--- config.mk ---
export PLATFORM = asap7
export DESIGN_NAME = mem_arbiter_flat
export DESIGN_NICKNAME = d
export VERILOG_FILES = /design/src/rtl/mem_arbiter_pkg.sv /design/src/rtl/mem_arbiter_if.sv /design/src/rtl/mem_arbiter_rr_picker.sv /design/src/rtl/mem_arbiter.sv /design/src/flat_wrapper.sv
export SDC_FILE = /design/constraint.sdc
export NUM_CORES = 1
export LEC_CHECK = 0
export BUFFER_PORTS_ARGS = -buffer_cell BUFx2_ASAP7_75t_R
export CAP_MARGIN = 25
export CORE_MARGIN = 1
export CORE_UTILIZATION = 45
export CORNER = WC
export DETAILED_ROUTE_END_ITERATION = 10
export GPL_TIMING_DRIVEN = 0
export PLACE_DENSITY = 0.82
export REMOVE_ABC_BUFFERS = 1
export SETUP_SLACK_MARGIN = 10.0
export SLEW_MARGIN = 20
export SYNTH_ARGS = -nofsm -noshare
export SYNTH_HDL_FRONTEND = slang
export SYNTH_HIERARCHICAL = 1
export SYNTH_MINIMUM_KEEP_SIZE = 0
export SYNTH_SLANG_ARGS = --single-unit
--- constraint.sdc ---
# times in ps, capacitances in fF
create_clock -name clk -period 1010 [get_ports clk]
set_clock_uncertainty 5 [all_clocks]
set_input_delay 202 -clock clk [delete_from_list [all_inputs] [get_ports clk]]
set_output_delay 202 -clock clk [all_outputs]
set_load 0.5 [all_outputs]
--- src/rtl/mem_arbiter_pkg.sv ---
// Shared constants for the memory arbiter: FSM encodings, default bus widths
// and the index-to-one-hot helper used to form grant vectors.
package mem_arb_pkg;

  localparam int AW_DEF  = 10;
  localparam int DW_DEF  = 16;
  localparam int MAX_REQ = 8;

  localparam logic [1:0] ST_IDLE   = 2'd0;
  localparam logic [1:0] ST_ACCESS = 2'd1;
  localparam logic [1:0] ST_RDATA  = 2'd2;

  function automatic logic [MAX_REQ-1:0] idx2oh(input int unsigned idx);
    idx2oh = MAX_REQ'(1) << idx;
  endfunction

endpackage

--- src/rtl/mem_arbiter_if.sv ---
// Requester-side bus of the memory arbiter: flattened per-requester request
// fields in, one-hot grant/read-valid pulses and shared read data out.
interface mem_arbiter_if
  import mem_arb_pkg::*;
#(
  parameter int NUM_REQ = 3,
  parameter int AW      = AW_DEF,
  parameter int DW      = DW_DEF
);

  logic [NUM_REQ-1:0]    req;
  logic [NUM_REQ-1:0]    we;
  logic [NUM_REQ-1:0]    lock;
  logic [NUM_REQ*AW-1:0] addr;
  logic [NUM_REQ*DW-1:0] wdata;
  logic [NUM_REQ-1:0]    gnt;
  logic [NUM_REQ-1:0]    rvalid;
  logic [DW-1:0]         rdata;

  modport master (
    output req, we, lock, addr, wdata,
    input  gnt, rvalid, rdata
  );

  modport slave (
    input  req, we, lock, addr, wdata,
    output gnt, rvalid, rdata
  );

endinterface

--- src/rtl/mem_arbiter_rr_picker.sv ---
// Combinational round-robin picker: first set request at or above ptr_i,
// wrapping from NUM_REQ-1 back to 0.
module rr_picker #(
  parameter int NUM_REQ = 3,
  parameter int IW      = $clog2(NUM_REQ)
) (
  input  logic [NUM_REQ-1:0] req_i,
  input  logic [IW-1:0]      ptr_i,
  output logic [IW-1:0]      winner_o,
  output logic               found_o
);

  always_comb begin
    int          idx;
    logic        hit;
    logic [IW-1:0] win;
    hit = 1'b0;
    win = '0;
    idx = 0;
    for (int k = 0; k < NUM_REQ; k++) begin
      idx = int'(ptr_i) + k;
      if (idx >= NUM_REQ) idx = idx - NUM_REQ;
      if (!hit && req_i[idx]) begin
        hit = 1'b1;
        win = IW'(idx);
      end
    end
    winner_o = win;
    found_o  = hit;
  end

endmodule

--- src/rtl/mem_arbiter.sv ---
// Round-robin arbiter with bounded read-modify-write lock, sharing one
// single-port memory between NUM_REQ requesters (IDLE -> ACCESS [-> RDATA]).
module mem_arbiter
  import mem_arb_pkg::*;
#(
  parameter int NUM_REQ  = 3,
  parameter int AW       = AW_DEF,
  parameter int DW       = DW_DEF,
  parameter int MAX_LOCK = 4
) (
  input  logic          clk,
  input  logic          rst_n,
  mem_arbiter_if.slave  bus,
  output logic [AW-1:0] mem_addr,
  output logic          mem_we,
  output logic          mem_re,
  output logic [DW-1:0] mem_wdata,
  input  logic [DW-1:0] mem_rdata
);

  localparam int IW = $clog2(NUM_REQ);
  localparam int CW = $clog2(MAX_LOCK + 1);

  logic [1:0]         state_q, state_d;
  logic [IW-1:0]      rr_ptr_q, rr_ptr_d;
  logic               owner_vld_q, owner_vld_d;
  logic [IW-1:0]      owner_q, owner_d;
  logic [CW-1:0]      lock_cnt_q, lock_cnt_d;
  logic [NUM_REQ-1:0] gnt_q, gnt_d;
  logic [NUM_REQ-1:0] rvalid_q, rvalid_d;
  logic [AW-1:0]      mem_addr_q, mem_addr_d;
  logic [DW-1:0]      mem_wdata_q, mem_wdata_d;
  logic               mem_we_q, mem_we_d;
  logic               mem_re_q, mem_re_d;

  logic [IW-1:0] rr_winner;
  logic          any_req;
  logic          lock_win;
  logic          limit_hit;
  logic [IW-1:0] sel;

  rr_picker #(.NUM_REQ(NUM_REQ), .IW(IW)) u_picker (
    .req_i    (bus.req),
    .ptr_i    (rr_ptr_q),
    .winner_o (rr_winner),
    .found_o  (any_req)
  );

  // An exhausted lock (cnt == MAX_LOCK) forces one plain round-robin decision.
  assign lock_win  = owner_vld_q && bus.req[owner_q] && (lock_cnt_q < CW'(MAX_LOCK));
  assign limit_hit = owner_vld_q && (lock_cnt_q >= CW'(MAX_LOCK));
  assign sel       = lock_win ? owner_q : rr_winner;

  always_comb begin
    // NOTE: every signal gets a default before the case so no path leaves it
    // unassigned; that is what keeps this block free of inferred latches.
    state_d     = state_q;
    rr_ptr_d    = rr_ptr_q;
    owner_vld_d = owner_vld_q;
    owner_d     = owner_q;
    lock_cnt_d  = lock_cnt_q;
    gnt_d       = '0;
    rvalid_d    = '0;
    mem_addr_d  = mem_addr_q;
    mem_wdata_d = mem_wdata_q;
    mem_we_d    = 1'b0;
    mem_re_d    = 1'b0;

    case (state_q)
      ST_IDLE: begin
        if (owner_vld_q && !bus.req[owner_q]) begin
          owner_vld_d = 1'b0;
          lock_cnt_d  = '0;
        end
        if (any_req) begin
          state_d     = ST_ACCESS;
          gnt_d       = NUM_REQ'(idx2oh(32'(sel)));
          mem_addr_d  = bus.addr[sel*AW +: AW];
          mem_wdata_d = bus.wdata[sel*DW +: DW];
          mem_we_d    = bus.we[sel];
          mem_re_d    = !bus.we[sel];
          rr_ptr_d    = (sel == IW'(NUM_REQ - 1)) ? '0 : sel + IW'(1);
          if (bus.lock[sel] && !limit_hit) begin
            owner_vld_d = 1'b1;
            owner_d     = sel;
            lock_cnt_d  = (owner_vld_q && owner_q == sel) ? lock_cnt_q + CW'(1) : CW'(1);
          end else begin
            owner_vld_d = 1'b0;
            lock_cnt_d  = '0;
          end
        end
      end
      ST_ACCESS: begin
        if (mem_we_q) begin
          state_d = ST_IDLE;
        end else begin
          state_d  = ST_RDATA;
          rvalid_d = gnt_q;
        end
      end
      ST_RDATA: state_d = ST_IDLE;
      default:  state_d = ST_IDLE;
    endcase
  end

  // NOTE: state registers use non-blocking assignments so every flop samples
  // the pre-edge value of the others, independent of statement order.
  always_ff @(posedge clk or negedge rst_n) begin
    if (!rst_n) begin
      state_q     <= ST_IDLE;
      rr_ptr_q    <= '0;
      owner_vld_q <= 1'b0;
      owner_q     <= '0;
      lock_cnt_q  <= '0;
      gnt_q       <= '0;
      rvalid_q    <= '0;
      mem_addr_q  <= '0;
      mem_wdata_q <= '0;
      mem_we_q    <= 1'b0;
      mem_re_q    <= 1'b0;
    end else begin
      state_q     <= state_d;
      rr_ptr_q    <= rr_ptr_d;
      owner_vld_q <= owner_vld_d;
      owner_q     <= owner_d;
      lock_cnt_q  <= lock_cnt_d;
      gnt_q       <= gnt_d;
      rvalid_q    <= rvalid_d;
      mem_addr_q  <= mem_addr_d;
      mem_wdata_q <= mem_wdata_d;
      mem_we_q    <= mem_we_d;
      mem_re_q    <= mem_re_d;
    end
  end

  assign bus.gnt    = gnt_q;
  assign bus.rvalid = rvalid_q;
  assign bus.rdata  = (|rvalid_q) ? mem_rdata : '0;

  assign mem_addr  = mem_addr_q;
  assign mem_wdata = mem_wdata_q;
  assign mem_we    = mem_we_q;
  assign mem_re    = mem_re_q;

endmodule

--- src/flat_wrapper.sv ---
// flat-port wrapper written by rule: the top's interface ports become plain ports
module mem_arbiter_flat import mem_arb_pkg::*;
#(
  parameter int NUM_REQ  = 3,
  parameter int AW       = AW_DEF,
  parameter int DW       = DW_DEF,
  parameter int MAX_LOCK = 4
)
  (clk, rst_n, mem_addr, mem_we, mem_re, mem_wdata, mem_rdata, bus_req, bus_we, bus_lock, bus_addr, bus_wdata, bus_gnt, bus_rvalid, bus_rdata);
  mem_arbiter_if #(.NUM_REQ(NUM_REQ), .AW(AW), .DW(DW)) bus_i ();
  input  logic clk;
  input  logic rst_n;
  output logic [AW-1:0] mem_addr;
  output logic mem_we;
  output logic mem_re;
  output logic [DW-1:0] mem_wdata;
  input  logic [DW-1:0] mem_rdata;
  input wire logic [$bits(bus_i.req)-1:0] bus_req;
  input wire logic [$bits(bus_i.we)-1:0] bus_we;
  input wire logic [$bits(bus_i.lock)-1:0] bus_lock;
  input wire logic [$bits(bus_i.addr)-1:0] bus_addr;
  input wire logic [$bits(bus_i.wdata)-1:0] bus_wdata;
  output wire logic [$bits(bus_i.gnt)-1:0] bus_gnt;
  output wire logic [$bits(bus_i.rvalid)-1:0] bus_rvalid;
  output wire logic [$bits(bus_i.rdata)-1:0] bus_rdata;
  assign bus_i.req = bus_req;
  assign bus_i.we = bus_we;
  assign bus_i.lock = bus_lock;
  assign bus_i.addr = bus_addr;
  assign bus_i.wdata = bus_wdata;
  assign bus_gnt = bus_i.gnt;
  assign bus_rvalid = bus_i.rvalid;
  assign bus_rdata = bus_i.rdata;
  mem_arbiter #(.NUM_REQ(NUM_REQ), .AW(AW), .DW(DW), .MAX_LOCK(MAX_LOCK)) u_core (.clk(clk), .rst_n(rst_n), .bus(bus_i), .mem_addr(mem_addr), .mem_we(mem_we), .mem_re(mem_re), .mem_wdata(mem_wdata), .mem_rdata(mem_rdata));
endmodule
--- asap7_excerpts/config.mk ---
# From asap7/config.mk (excerpt)
# The design's config.mk overrides what is set with ?=.
export DONT_USE_CELLS          = *x1p*_ASAP7* *xp*_ASAP7*
export DONT_USE_CELLS          += SDF* ICG*
export IO_PLACER_H             ?= M4
export IO_PLACER_V             ?= M5
export PLACE_DENSITY ?= 0.60
export MIN_ROUTING_LAYER       ?= M2
export MIN_CLK_ROUTING_LAYER   ?= M4
export MAX_ROUTING_LAYER       ?= M7
--- asap7_excerpts/tech.lef ---
# From asap7/lef/asap7_tech_1x_201209.lef (excerpt)
LAYER M2
  TYPE ROUTING ;
  DIRECTION HORIZONTAL ;
  WIDTH 0.018 ;
  PITCH 0.045 0.036 ;
END M2
LAYER M3
  TYPE ROUTING ;
  DIRECTION VERTICAL ;
  PITCH 0.036 ;
  WIDTH 0.018 ;
END M3
LAYER M4
  TYPE ROUTING ;
  DIRECTION HORIZONTAL ;
  PITCH 0.048 ;
  WIDTH 0.024 ;
END M4
LAYER M5
  TYPE ROUTING ;
  DIRECTION VERTICAL ;
  PITCH 0.048 ;
  WIDTH 0.024 ;
END M5
LAYER M6
  TYPE ROUTING ;
  DIRECTION HORIZONTAL ;
  PITCH 0.064 ;
  WIDTH 0.032 ;
END M6
LAYER M7
  TYPE ROUTING ;
  DIRECTION VERTICAL ;
  PITCH 0.064 ;
  WIDTH 0.032 ;
  TYPE ROUTING ;
  DIRECTION VERTICAL ;
END M7
# From asap7/lef/asap7sc7p5t_28_R_1x_220121a.lef (excerpt)
SITE asap7sc7p5t
  CLASS CORE ;
  SIZE 0.054 BY 0.270 ;
END asap7sc7p5t
--- asap7_excerpts/setRC.tcl ---
# From asap7/setRC.tcl (excerpt)
# Resistance in kohm and capacitance in fF, per um of wire. Final timing uses extracted values instead.
set_layer_rc -layer M2 -resistance 4.62311E-02 -capacitance 1.84542E-01
set_layer_rc -layer M3 -resistance 3.63251E-02 -capacitance 1.53955E-01
set_layer_rc -layer M4 -resistance 2.03083E-02 -capacitance 1.89434E-01
set_layer_rc -layer M5 -resistance 1.93005E-02 -capacitance 1.71593E-01
set_layer_rc -layer M6 -resistance 1.18619E-02 -capacitance 1.76146E-01
set_layer_rc -layer M7 -resistance 1.25311E-02 -capacitance 1.47030E-01
set_wire_rc -signal -resistance 3.23151E-02 -capacitance 1.73323E-01
set_wire_rc -clock -resistance 5.13971E-02 -capacitance 1.44549E-01
--- asap7_excerpts/cells.lib ---
/* An excerpt, not the whole library; the values are those that the flow read. Cells: for some kinds
   of gate, the type with the most total area after synthesis (run 1). Some cells of the worst setup
   path after synthesis (run 1) are included. Delay tables are given for some arcs of that path, cut
   to the rows and columns near its slews and loads. Where several tables fit an arc's edges, the
   slowest sets its delay; tables that set no delay on this path are left out. Units and nominal
   conditions, the same in each file, are given once. Everything else is left out. */
/* asap7/lib/NLDM/asap7sc7p5t_AO_RVT_SS_nldm_211120.lib.gz */
library (asap7sc7p5t_AO_RVT_SS_nldm_211120) {
  delay_model : table_lookup;
  capacitive_load_unit (1,ff);
  leakage_power_unit : "1pW";
  time_unit : "1ps";
  voltage_unit : "1V";
  nom_temperature : 100;
  nom_voltage : 0.63;
  operating_conditions (PVT_0P63V_100C) {
    process : 1;
    temperature : 100;
    voltage : 0.63;
  }
  lu_table_template (delay_template_7x7_x1) {
    variable_1 : input_net_transition;
    variable_2 : total_output_net_capacitance;
  }
  cell (AO222x2_ASAP7_75t_R) {
    area : 0.17496;
    leakage_power () {
      value : 2685.17;
    }
    pin (Y) {
      direction : output;
      function : "(A1 * A2) + (B1 * B2) + (C1 * C2)";
      max_capacitance : 92.16;
    }
    pin (A1) {
      direction : input;
      capacitance : 0.505873;
      rise_capacitance : 0.501948;
      fall_capacitance : 0.505873;
    }
    pin (A2) {
      direction : input;
      capacitance : 0.476042;
      rise_capacitance : 0.476042;
      fall_capacitance : 0.475;
    }
    pin (B1) {
      direction : input;
      capacitance : 0.502801;
      rise_capacitance : 0.49837;
      fall_capacitance : 0.502801;
    }
    pin (B2) {
      direction : input;
      capacitance : 0.460242;
      rise_capacitance : 0.460242;
      fall_capacitance : 0.458465;
    }
    pin (C1) {
      direction : input;
      capacitance : 0.547447;
      rise_capacitance : 0.547447;
      fall_capacitance : 0.546457;
    }
    pin (C2) {
      direction : input;
      capacitance : 0.504078;
      rise_capacitance : 0.504078;
      fall_capacitance : 0.498613;
    }
  }
  cell (AOI22x1_ASAP7_75t_R) {
    area : 0.1458;
    pin (Y) {
      direction : output;
      function : "(!A1 * !B1) + (!A1 * !B2) + (!A2 * !B1) + (!A2 * !B2)";
      max_capacitance : 46.08;
      timing () {
        related_pin : "A2";
        timing_sense : negative_unate;
        timing_type : combinational;
        when : "(A1 * !B1 * B2)";
        cell_rise (delay_template_7x7_x1) {
          index_1 ("10, 20");
          index_2 ("1.44, 2.88, 5.76");
          values ( \
            "22.9459, 32.3497, 50.6356", \
            "25.8535, 35.1798, 53.6467" \
          );
        }
      }
    }
    pin (A1) {
      direction : input;
      capacitance : 0.987656;
      rise_capacitance : 0.987656;
      fall_capacitance : 0.974567;
    }
    pin (A2) {
      direction : input;
      capacitance : 1.12209;
      rise_capacitance : 1.12209;
      fall_capacitance : 1.12164;
    }
    pin (B1) {
      direction : input;
      capacitance : 0.901128;
      rise_capacitance : 0.901128;
      fall_capacitance : 0.89825;
    }
    pin (B2) {
      direction : input;
      capacitance : 1.03835;
      rise_capacitance : 1.02874;
      fall_capacitance : 1.03835;
    }
  }
}
/* asap7/lib/NLDM/asap7sc7p5t_INVBUF_RVT_SS_nldm_220122.lib.gz */
library (asap7sc7p5t_INVBUF_RVT_SS_nldm_211120) {
  lu_table_template (delay_template_7x7_x1) {
    variable_1 : input_net_transition;
    variable_2 : total_output_net_capacitance;
  }
  cell (BUFx6f_ASAP7_75t_R) {
    area : 0.1458;
    pin (Y) {
      direction : output;
      function : "A";
      max_capacitance : 184.32;
      timing () {
        related_pin : "A";
        timing_sense : positive_unate;
        timing_type : combinational;
        cell_rise (delay_template_7x7_x1) {
          index_1 ("40, 80");
          index_2 ("2.88, 5.76");
          values ( \
            "32.6793, 36.4116", \
            "41.9632, 45.89" \
          );
        }
      }
    }
    pin (A) {
      direction : input;
      capacitance : 1.11924;
      rise_capacitance : 1.11924;
      fall_capacitance : 1.11802;
    }
  }
  cell (INVx1_ASAP7_75t_R) {
    area : 0.04374;
    leakage_power () {
      value : 707.158;
    }
    pin (Y) {
      direction : output;
      function : "!A";
      max_capacitance : 46.08;
      timing () {
        related_pin : "A";
        timing_sense : negative_unate;
        timing_type : combinational;
        cell_rise (delay_template_7x7_x1) {
          index_1 ("20, 40, 80");
          index_2 ("1.44, 2.88, 5.76");
          values ( \
            "20.0288, 29.3156, 47.7034", \
            "26.8262, 36.9058, 55.3468", \
            "36.0015, 49.924, 70.5385" \
          );
        }
      }
    }
    pin (A) {
      direction : input;
      capacitance : 0.578766;
      rise_capacitance : 0.578766;
      fall_capacitance : 0.578112;
    }
  }
}
/* asap7/lib/NLDM/asap7sc7p5t_OA_RVT_SS_nldm_211120.lib.gz */
library (asap7sc7p5t_OA_RVT_SS_nldm_211120) {
  lu_table_template (delay_template_7x7_x1) {
    variable_1 : input_net_transition;
    variable_2 : total_output_net_capacitance;
  }
  cell (OA21x2_ASAP7_75t_R) {
    area : 0.10206;
    pin (Y) {
      direction : output;
      function : "(A1 * B) + (A2 * B)";
      max_capacitance : 92.16;
      timing () {
        related_pin : "A1";
        timing_sense : positive_unate;
        timing_type : combinational;
        cell_fall (delay_template_7x7_x1) {
          index_1 ("10, 20, 40");
          index_2 ("1.44, 2.88, 5.76");
          values ( \
            "37.5927, 42.8843, 51.5694", \
            "39.8877, 45.1951, 53.8744", \
            "44.634, 49.9064, 58.593" \
          );
        }
      }
    }
    pin (A1) {
      direction : input;
      capacitance : 0.513005;
      rise_capacitance : 0.508331;
      fall_capacitance : 0.513005;
    }
    pin (A2) {
      direction : input;
      capacitance : 0.542924;
      rise_capacitance : 0.542924;
      fall_capacitance : 0.542145;
    }
    pin (B) {
      direction : input;
      capacitance : 0.531608;
      rise_capacitance : 0.531608;
      fall_capacitance : 0.525547;
    }
  }
}
/* asap7/lib/NLDM/asap7sc7p5t_SEQ_RVT_SS_nldm_220123.lib */
library (asap7sc7p5t_SEQ_RVT_SS_nldm_220123) {
  cell (DFFASRHQNx1_ASAP7_75t_R) {
    area : 0.37908;
    leakage_power () {
      value : 4004.39;
    }
    pin (QN) {
      direction : output;
      function : "IQN";
      max_capacitance : 46.08;
    }
    pin (CLK) {
      direction : input;
      capacitance : 0.433982;
      rise_capacitance : 0.433982;
      fall_capacitance : 0.433396;
    }
    pin (D) {
      direction : input;
      capacitance : 0.527811;
      rise_capacitance : 0.527811;
      fall_capacitance : 0.521693;
    }
    pin (RESETN) {
      direction : input;
      capacitance : 0.704025;
      rise_capacitance : 0.704025;
      fall_capacitance : 0.701066;
    }
    pin (SETN) {
      direction : input;
      capacitance : 1.02641;
      rise_capacitance : 1.02641;
      fall_capacitance : 1.0259;
    }
    ff (IQN,IQNN) {
      clear : "!SETN";
      clocked_on : "CLK";
      next_state : "!D";
      preset : "!RESETN";
    }
  }
}
/* asap7/lib/NLDM/asap7sc7p5t_SIMPLE_RVT_SS_nldm_211120.lib.gz */
library (asap7sc7p5t_SIMPLE_RVT_SS_nldm_211120) {
  lu_table_template (delay_template_7x7_x1) {
    variable_1 : input_net_transition;
    variable_2 : total_output_net_capacitance;
  }
  cell (NAND2x1_ASAP7_75t_R) {
    area : 0.08748;
    pin (Y) {
      direction : output;
      function : "(!A) + (!B)";
      max_capacitance : 46.08;
      timing () {
        related_pin : "B";
        timing_sense : negative_unate;
        timing_type : combinational;
        cell_fall (delay_template_7x7_x1) {
          index_1 ("10, 20, 40, 80");
          index_2 ("1.44, 2.88");
          values ( \
            "13.9157, 20.2713", \
            "17.3212, 23.6727", \
            "22.6604, 30.5918", \
            "29.4689, 40.4363" \
          );
        }
      }
    }
    pin (A) {
      direction : input;
      capacitance : 0.924899;
      rise_capacitance : 0.924899;
      fall_capacitance : 0.89242;
    }
    pin (B) {
      direction : input;
      capacitance : 0.924444;
      rise_capacitance : 0.924352;
      fall_capacitance : 0.924444;
    }
  }
}
# == Word level (Yosys, flattened, before mapping) ==
# Index checks and enable logic that the tools add are counted.
# totals
regBits,44
output_inout_bits,50
elab_cells,100
input_bits,105
# classes
n_addsub,7
n_reduce_logical,19
eq_ne,4
multipliers,1
muxes,45
shift,3
n_lt_le_gt_ge,10
# op_table
cell,count
32-bit by 4-bit < comparator with 1-bit output (second input constant),3
32-bit two-way mux,3
48-bit by 7-bit indexed part select with 16-bit output,1
30-bit by 7-bit indexed part select with 10-bit output,1
3-bit two-way mux,8
1-bit two-way mux,19
16-bit two-way mux,1
2-bit two-way mux,7
1-bit binary-select mux with 2-bit select,6
1-bit logical AND,8
3-bit by 2-bit subtractor with 4-bit output (second input constant),2
3-bit by 2-bit >= comparator with 1-bit output (second input constant),2
2-bit by 3-bit < comparator with 1-bit output (second input constant),2
1-bit zero test,5
2-bit by 3-bit multiplier with 5-bit output (second input constant),1
2-bit one-hot mux with 2 select lines,1
2-bit AND reduction,2
2-bit by 1-bit adder with 3-bit output (second input constant),1
2-bit by 2-bit adder with 3-bit output (second input constant),1
3-bit by 1-bit adder with 3-bit output (second input constant),1
3-bit >= comparator (second input constant),1
3-bit < comparator (second input constant),1
3-bit AND reduction,1
3-bit OR reduction,1
10 further kinds,10

# == Longest topological paths before layout ==
# Gate-level depths: netlist (run 1).
# depth
depth_word,18
mapped_depth,12

# == Hierarchy ==
# The synthesis (run 1) kept the hierarchy.
# by_module_without_submodules
module,n_inst,cells_each,area_each_um2
mem_arbiter,1,267,37.689
rr_picker,1,10,0.977

# == Worst setup path before layout (run 1) ==
# No wires, ideal clock.
# synth_timing
kind,input to register
startpoint,input bus_req[1]
endpoint,register u_core.owner_q[1]
path_buffers,1
slack_ps,435.3
stages,11
arrival_time_ps,535.6
cell_sequence,INVx1 AND3x1 OA21x2 INVx1 NAND2x1 AO21x1 AOI22x1 BUFx6f AOI221x1 NOR2x1 OA21x2
# synth_between
elab_chain_cells,15
word_cells_on_any_way,28
classes_between,mux (20); reduce/logical (8)
# synth_lines
item,line,rtl
from (decl),flat_wrapper.sv:18,input wire logic [$bits(bus_i.req)-1:0] bus_req;
1-bit binary-select mux with 2-bit select,mem_arbiter_rr_picker.sv:23,if (!hit && req_i[idx]) begin
1-bit two-way mux (implied by the code) (2 in a row),mem_arbiter_rr_picker.sv:23,
1-bit two-way mux,mem_arbiter_rr_picker.sv:23,
1-bit zero test,mem_arbiter_rr_picker.sv:23,
1-bit logical AND,mem_arbiter_rr_picker.sv:23,
1-bit two-way mux,mem_arbiter_rr_picker.sv:23,
1-bit zero test,mem_arbiter_rr_picker.sv:23,
1-bit logical AND,mem_arbiter_rr_picker.sv:23,
2-bit two-way mux *,mem_arbiter_rr_picker.sv:23,
named net u_core.rr_winner[1],mem_arbiter.sv:36,logic [IW-1:0] rr_winner;
2-bit two-way mux *,mem_arbiter.sv:52,assign sel = lock_win ? owner_q : rr_winner;
1-bit binary-select mux with 2-bit select,mem_arbiter.sv:83,if (bus.lock[sel] && !limit_hit) begin
1-bit two-way mux (implied by the code),mem_arbiter.sv:83,
1-bit logical AND,mem_arbiter.sv:83,
3-bit AND reduction (no source line),n/a,
to (signal assigned),mem_arbiter.sv:125,owner_q <= owner_d;
to (decl),mem_arbiter.sv:27,"logic [IW-1:0] owner_q, owner_d;"
# Mark *: on every way through the listed nets, which the timed path passes. The rest lies on a longest branch. The select of a mux whose other input is x is not followed.
# A chain may end at the register's enable or synchronous reset.

# == Final worst setup path (run 1) ==
# layout_timing
startpoint,input bus_req[0]
endpoint,register u_core.owner_q[1]
# layout_between
word_cells_on_any_way,28
classes_between,mux (20); reduce/logical (8)
# layout_lines
item,line,rtl
1-bit binary-select mux with 2-bit select,mem_arbiter_rr_picker.sv:23,
1-bit two-way mux (implied by the code) (2 in a row),mem_arbiter_rr_picker.sv:23,
1-bit two-way mux,mem_arbiter_rr_picker.sv:23,
1-bit zero test,mem_arbiter_rr_picker.sv:23,
1-bit logical AND,mem_arbiter_rr_picker.sv:23,
1-bit two-way mux,mem_arbiter_rr_picker.sv:23,
1-bit zero test,mem_arbiter_rr_picker.sv:23,
1-bit logical AND,mem_arbiter_rr_picker.sv:23,
1-bit two-way mux *,mem_arbiter_rr_picker.sv:23,
named net u_core.any_req,mem_arbiter.sv:37,logic any_req;
3-bit AND reduction (no source line) *,n/a,
# Marks and branches as above.

# == The excerpt's cells in the synthesized netlist (run 1) ==
# synth_cell_usage
cell_type,count,total_area_um2
DFFASRHQNx1,44,16.680
AO222x2,18,3.149
INVx1,52,2.274
OA21x2,21,2.143
BUFx6f,4,0.583
NAND2x1,3,0.262
AOI22x1,1,0.146
types not in the excerpt (29),134,13.428
all cells,277,38.666

# == Cell delays on the worst setup path before layout (run 1) ==
# No wires, ideal clock.
# synth_launch
kind,input to register
port_arrival_ps,202.0
# synth_arcs
cell_type,pins,edges,in_slew_ps,fanout,load_cap_fF,arc_delay_ps,out_arrival_ps
INVx1,A -> Y,rise -> fall,0.0,1,0.50,5.0,207.0
AND3x1,C -> Y,fall -> fall,6.8,1,0.51,21.7,228.7
OA21x2,A1 -> Y,fall -> fall,10.9,4,2.97,43.4,272.1
INVx1,A -> Y,fall -> rise,25.5,2,1.88,24.8,296.9
NAND2x1,B -> Y,rise -> fall,33.2,2,1.57,21.5,318.4
AO21x1,B -> Y,fall -> fall,24.4,1,1.12,38.5,356.9
AOI22x1,A2 -> Y,fall -> rise,19.2,3,2.06,29.6,386.5
BUFx6f,A -> Y,rise -> rise,47.7,10,5.06,37.3,423.9
AOI221x1,A1 -> Y,rise -> fall,19.4,4,3.03,47.0,470.9
NOR2x1,A -> Y,fall -> rise,75.3,2,1.09,29.8,500.7
OA21x2,A2 -> Y,rise -> rise,33.0,1,0.53,34.9,535.6
# synth_capture
arrival_time_ps,535.6
required_time_ps,971.0
slack_ps,435.3

==> results of run 1 <==
## layout make-up
class                           instances  area [sq um]  share of cell area, %
Clock buffer                            6         0.539                   1.03
Clock inverter                          2         0.175                  0.333
Inverter                               54          2.41                   4.58
Multi-Input combinational cell        160          17.5                   33.4
Sequential cell                        44          16.7                   31.8
Tap cell                               68          1.98                   3.78
Tie cell                               44          1.92                   3.67
Timing Repair Buffer                  154          11.2                   21.4
## sequential cells by signal (all words and copies together) (netlist names)
signal              count
u_core/mem_wdata       16
u_core/mem_addr        10
u_core/bus.gnt          3
u_core/bus.rvalid       3
u_core/lock_cnt_q       3
u_core/owner_q          2
u_core/rr_ptr_q         2
u_core/state_q          2
u_core/mem_re           1
u_core/mem_we           1
u_core/owner_vld_q      1
## worst max-delay path, cell delays in order
cell and delay (ps):
BUFx2 37, OR3x1 49, INVx1 14, OR3x2 99
INVx3 103, OA211x2 95, AND4x1 34, AOI221x1 53
OR3x1 44, OA21x2 33
## path summary, 6_finish.rpt
| kind | from | to | slack [ps] | cells past startpoint |
|---|---|---|---|---|
| max reg2reg | u_core/rr_ptr_q[1]$_DFFE_PN0P_ | u_core/owner_q[1]$_DFFE_PN0P_ | 345 | 11 |
| min reg2reg | u_core/bus.gnt[2]$_DFF_PN0_ | u_core/bus.rvalid[2]$_DFF_PN0_ | 71 | 1 |
| min in group asynchronous | rst_n | u_core/mem_wdata[6]$_DFFE_PN0P_ | 132 | 1 |
| max | bus_req[0] | u_core/owner_q[1]$_DFFE_PN0P_ | 290 | 10 |
| min | u_core/bus.gnt[2]$_DFF_PN0_ | u_core/bus.rvalid[2]$_DFF_PN0_ | 71 | 1 |
| max in group asynchronous | rst_n | u_core/mem_wdata[1]$_DFFE_PN0P_ | 807 | 1 |
## layout by cell type, fill, tap and decap left out, types with 8 or more instances in the layout
cell	synthesis	routed
AO222x2	18	18
AND2x2	22	22
AO21x1	19	19
INVx1	52	52
DFFASRHQNx1	44	44
AND3x1	12	12
AO221x2	8	8
TIEHIx1	1	44
BUFx2	11	158
OA21x2	21	21
OR2x2	18	18
## power groups by stage
| stage | combinational [uW] | sequential, uW | clock, uW |
|---|---|---|---|
| global placement | 153 | 73.7 | 0 |
| floorplan | 115 | 72.9 | 0 |
| detailed placement | 155 | 74.1 | 0 |
| CTS | 155 | 72.8 | 21.0 |
| global route | 163 | 73.7 | 22.3 |
| finish | 155 | 72.7 | 21.0 |
## metrics by stage
stage | area (sq um) | power [uW] | utilization (%) | hold slack, ps
after floorplan | 38.5 | 188 | - | 78.2
after global placement | 51.8 | 227 | 61.1 | 80.1
after detailed placement | 51.8 | 229 | 61.1 | 81.6
after CTS | 52.5 | 249 | 61.9 | 72.7
after global routing | 52.5 | 259 | 61.9 | 73.5
final | 52.5 | 249 | 61.9 | 71.0
## cells by family after synthesis
kind of cell           after synthesis  synth area share, %
buffers and inverters               72                 11.4
AND/OR/NAND/NOR                     77                 18.3
other                                1                0.113
AO/OA/AOI/OAI                       81                 26.3
flip-flops                          44                 43.1
XOR/XNOR                             2                0.830
## synthesized netlist by cell type, drive strengths merged
master / count / share of area [%]
AND2: 24 / 5.7
AND3: 13 / 3.0
AND4: 2 / 0.53
AND5: 2 / 0.60
AO21: 20 / 4.6
AO22: 1 / 0.34
AO221: 9 / 3.7
AO222: 18 / 8.1
AO32: 3 / 0.90
AOI21: 2 / 0.60
AOI22: 1 / 0.38
AOI221: 1 / 0.53
BUF: 18 / 5.2
DFFASRHQN: 44 / 43
INV: 54 / 6.2
NAND2: 3 / 0.68
NOR2: 7 / 1.7
OA21: 21 / 5.5
OA211: 4 / 1.2
OAI22: 1 / 0.38
OR2: 18 / 4.1
OR3: 6 / 1.4
OR4: 2 / 0.53
TIEHI: 1 / 0.11
XOR2: 2 / 0.83
## metal layers
metal  vias up  part of all wire (%)  track usage (%)
M6           0                     0                0
M7           -                     0                0
M3         267                    48             19.8
M5           0                   5.9             3.85
M4          80                    13             4.07
M2        1771                    32             19.2
M1        1286                     -                -
==> results.yml, run 1 <==
pwr:
  p_int_uw: 159
  p_leak_uw: 0.532
  combPwrFrac_pct: 62.3
  vdd_ir_drop_max_uv: 1200
  power_density_mw_per_mm2: 4740
  pwr-share-seq_pct: 29.2
  clockPowerShare_pct: 8.4
  p_sw_share_pct: 36.0
  netSwitchingPower_uw: 89.5
synthesis:
  yosysUniqueCellTypes: 36
  synthCells: 277
  syn_avg_cell_area_sq_um: 0.140
  netlist_area_sq_um: 38.7
  yosysSeqAreaShare_pct: 43.1
  synth_seq_cells: 44
  yosysWarningCount: 34
floorplan:
  fp-row-count: 34
  die_h_um: 11.3
  coreArea_sq_um: 84.8
  dieArea_sq_um: 127
  initial_utilization_pct: 45.6
  die_x_um: 11.3
  ios: 155
cts:
  cts-root-buf: "BUFx2"
  clock-sinks: 44
  cts_buffer_depth: 2
  insertion_delay_ps: 84
  cts_resized: 0
  cts.hold.buffers_added: 0
  cts_buffers: 5
  cts_tree: "built"
  htree_num_levels: 2
  cts_setup_buffers: 0
  cts.clk_slew.worst_paths_ps: 67
setup_path:
  cp-end-kind: "register"
  start_kind: "input pin"
  critPathKind: "input pin to register"
  worstPathMaxFanout: 34
  cp.required_ps: 1060
  crit_arrival_ps: 770
detailed_routing:
  vias: 3404
  wirelength_m2_um: 320
  route.detailed.drc: 0
  wl_um: 991
  m3RoutedLength_um: 480
  drt_pass1_iterations: 3
  wl_m4_um: 131
  drt_iter0_markers: 97
  wl_per_cell_um: 1.86
  ant_nets: 0
  viasPerCell: 6.40
timing:
  hold_viol: 0
  finalCritPeriodShare_pct: 71.3
  worst_slack_ps: 290
  setup_tns_ps: 0
  timing.fmax_mhz: 1390
  rsz0062_at_grt: "false"
  setup_viol: 0
  fin_crit_ps: 720
  tightestPinTransition_ps: 241
  maxSlewHeadroom_pct: 24.5
  finalMaxSlewViolations: 0
place:
  routabilityCongestion: 0.546
  dpl.hpwl_um: 765
  place_ws_ps: 199
  place_inst: 524
  io_buffers: 154
final_layout:
  final_cells: 532
  fillers: 481
  syn_to_final_growth_pct: 35.7
  final_nets: 568
  num_antenna_cells: 0
  drive_above_1_share_pct: 56.7
grt:
  grt_pass1_wl_mm: 1.55
  grt_max_degree: 45
  overflow: 0
  grt_pass1_vias: 3386
  grt_util_all_layers_pct: 9.58
outcome:
  status: "complete, no violations"
flow_run:
  maxCapViolations: 0
hold_path:
  hp-class: "register to register"
No activity file was read; power rests on OpenSTA's default activity.
==> inputs of run 2 (changes only) <==
==> constraint.sdc (replaced) <==
# times in ps, capacitances in fF
create_clock -name clk -period 700 [get_ports clk]
set_clock_uncertainty 5 [all_clocks]
set_input_delay 140 -clock clk [delete_from_list [all_inputs] [get_ports clk]]
set_output_delay 140 -clock clk [all_outputs]
set_load 0.5 [all_outputs]
==> run 2 against run 1 <==
Final area stayed put. Sequential share of layout area stayed put. Clock-buffer cell count stayed put. Clock power is 44% higher. Power is 44% higher. Critical path depth stayed put. Worst setup slack worse by 250 ps. First-iteration DRC count is 8.2% lower. Final cell count stayed put. Critical path type unchanged. Largest cell class unchanged. Largest power group unchanged.
==> results.yml, run 2 (synthesized netlist as in run 1, its figures left out) <==
outcome:
  status: "complete, no violations"
cts:
  insertion_delay_ps: 83
  cts-root-buf: "BUFx2"
  cts_resized: 0
  cts.clk_slew.worst_paths_ps: 62
  cts_buffers: 5
  clock-sinks: 44
  cts_tree: "built"
  cts_setup_buffers: 0
  htree_num_levels: 2
  cts.hold.buffers_added: 0
  cts_buffer_depth: 2
timing:
  hold_viol: 0
  tightestPinTransition_ps: 239
  setup_viol: 0
  finalMaxSlewViolations: 0
  timing.fmax_mhz: 1520
  finalCritPeriodShare_pct: 94.2
  rsz0062_at_grt: "false"
  maxSlewHeadroom_pct: 25.3
  fin_crit_ps: 659
hold_path:
  hp-class: "input pin to asynchronous set/reset pin"
final_layout:
  final_cell_mix: "158 x BUFx2, 52 x INVx1, 44 x DFFASRHQNx1, 44 x TIEHIx1, 22 x AND2x2"
  largest_reg_flops: 16
  fillers: 481
  final_nets: 568
  num_antenna_cells: 0
  final_cells: 532
  final_common_cell: "BUFx2"
  drive_above_1_share_pct: 56.7
  design_area_sq_um: 52.5
  syn_to_final_growth_pct: 35.7
setup_path:
  r2r-end: "u_core/lock_cnt_q[1]$_DFFE_PN0P_"
  cp.required_ps: 750
  worstPathMaxFanout: 34
  reg2reg_setup_slack_ps: 49
  critPathLaunch: "bus_req[0]"
  reg2reg_depth: 11
  critPathKind: "input pin to register"
  reg2reg_from: "u_core/rr_ptr_q[1]$_DFFE_PN0P_"
  crit_end: "u_core/owner_q[1]$_DFFE_PN0P_"
  cp-end-kind: "register"
  crit_arrival_ps: 709
  start_kind: "input pin"
detailed_routing:
  viasPerCell: 6.36
  vias: 3384
  m3RoutedLength_um: 476
  wl_per_cell_um: 1.86
  wl_m4_um: 133
  wirelength_m2_um: 318
  drt_pass1_iterations: 3
  drt_iter0_markers: 89
  wl_um: 987
  ant_nets: 0
  route.detailed.drc: 0
floorplan:
  ios: 155
  coreArea_sq_um: 84.8
  dieArea_sq_um: 127
  die_x_um: 11.3
  initial_utilization_pct: 45.6
  die_h_um: 11.3
  fp-row-count: 34
place:
  place_inst: 524
  io_buffers: 154
  dpl.hpwl_um: 765
  place_area_sq_um: 51.8
  routabilityCongestion: 0.546
pwr:
  power_density_mw_per_mm2: 6820
  p_total_uw: 358
  combPwrFrac_pct: 62.3
  netSwitchingPower_uw: 129
  p_int_uw: 229
  p_sw_share_pct: 36.0
  p_leak_uw: 0.532
  clockPowerShare_pct: 8.4
  vdd_ir_drop_max_uv: 1730
  pwr-share-seq_pct: 29.3
grt:
  grt_util_all_layers_pct: 9.58
  grt_pass1_vias: 3386
  grt_pass1_wl_mm: 1.55
  overflow: 0
  grt_max_degree: 45
flow_run:
  maxCapViolations: 0
-- run 2: critical path, stage by stage --
cell and delay (ps):
BUFx2 37, OR3x1 49, INVx1 14, OR3x2 99, INVx3 103, OA211x2 95
AND4x1 34, AOI221x1 54, OR3x1 45, OA21x2 33
-- run 2: worst min-delay path by stage --
stage,slack [ps],end,startpoint,cells past startpoint
3_5_place_dp,82,u_core/bus.rvalid[1]$_DFF_PN0_,u_core/bus.gnt[1]$_DFF_PN0_,1
4_1_cts,73,u_core/bus.rvalid[2]$_DFF_PN0_,u_core/bus.gnt[2]$_DFF_PN0_,1
3_3_place_gp,80,u_core/bus.rvalid[1]$_DFF_PN0_,u_core/bus.gnt[1]$_DFF_PN0_,1
5_1_grt,71,u_core/mem_wdata[6]$_DFFE_PN0P_,rst_n,1
6_report,70,u_core/mem_wdata[6]$_DFFE_PN0P_,rst_n,1
2_1_floorplan,78,u_core/bus.rvalid[0]$_DFF_PN0_,u_core/bus.gnt[0]$_DFF_PN0_,1
-- run 2: layout make-up --
class | instances | area [sq um] | area share [%]
multi-input combinational | 160 | 17.5 | 33.4
sequential | 44 | 16.7 | 31.8
timing repair buffer | 154 | 11.2 | 21.4
inverter | 54 | 2.41 | 4.58
tap | 68 | 1.98 | 3.78
tie | 44 | 1.92 | 3.67
clock buffer | 6 | 0.539 | 1.03
clock inverter | 2 | 0.175 | 0.333
-- run 2: routing by layer --
metal	up-vias	GRT usage [%]	share of wire, %
M6	0	0	0
M4	81	4.07	13
M7	-	0	0
M2	1744	19.2	32
M5	0	3.85	6.0
M3	273	19.8	48
M1	1286	-	-
-- run 2: power by group through the flow --
| stage | Clock, uW | Combinational, uW | Sequential [uW] |
|---|---|---|---|
| 4_1_cts | 30.3 | 224 | 105 |
| 2_1_floorplan | 0 | 166 | 105 |
| 5_1_grt | 32.2 | 235 | 106 |
| 3_5_place_dp | 0 | 223 | 107 |
| 3_3_place_gp | 0 | 220 | 106 |
| 6_report | 30.2 | 223 | 105 |
-- run 2: metrics by stage --
step / util [%] / hold WS, ps / setup WS [ps] / TNS (ps)
after CTS: 61.9 / 72.7 / 29.7 / 0
after global routing: 61.9 / 70.8 / 22.3 / 0
after global placement: 61.1 / 80.1 / -43.7 / -149
after detailed placement: 61.1 / 81.6 / -49.1 / -168
final: 61.9 / 69.9 / 40.9 / 0
after floorplan: - / 78.2 / 77.4 / 0
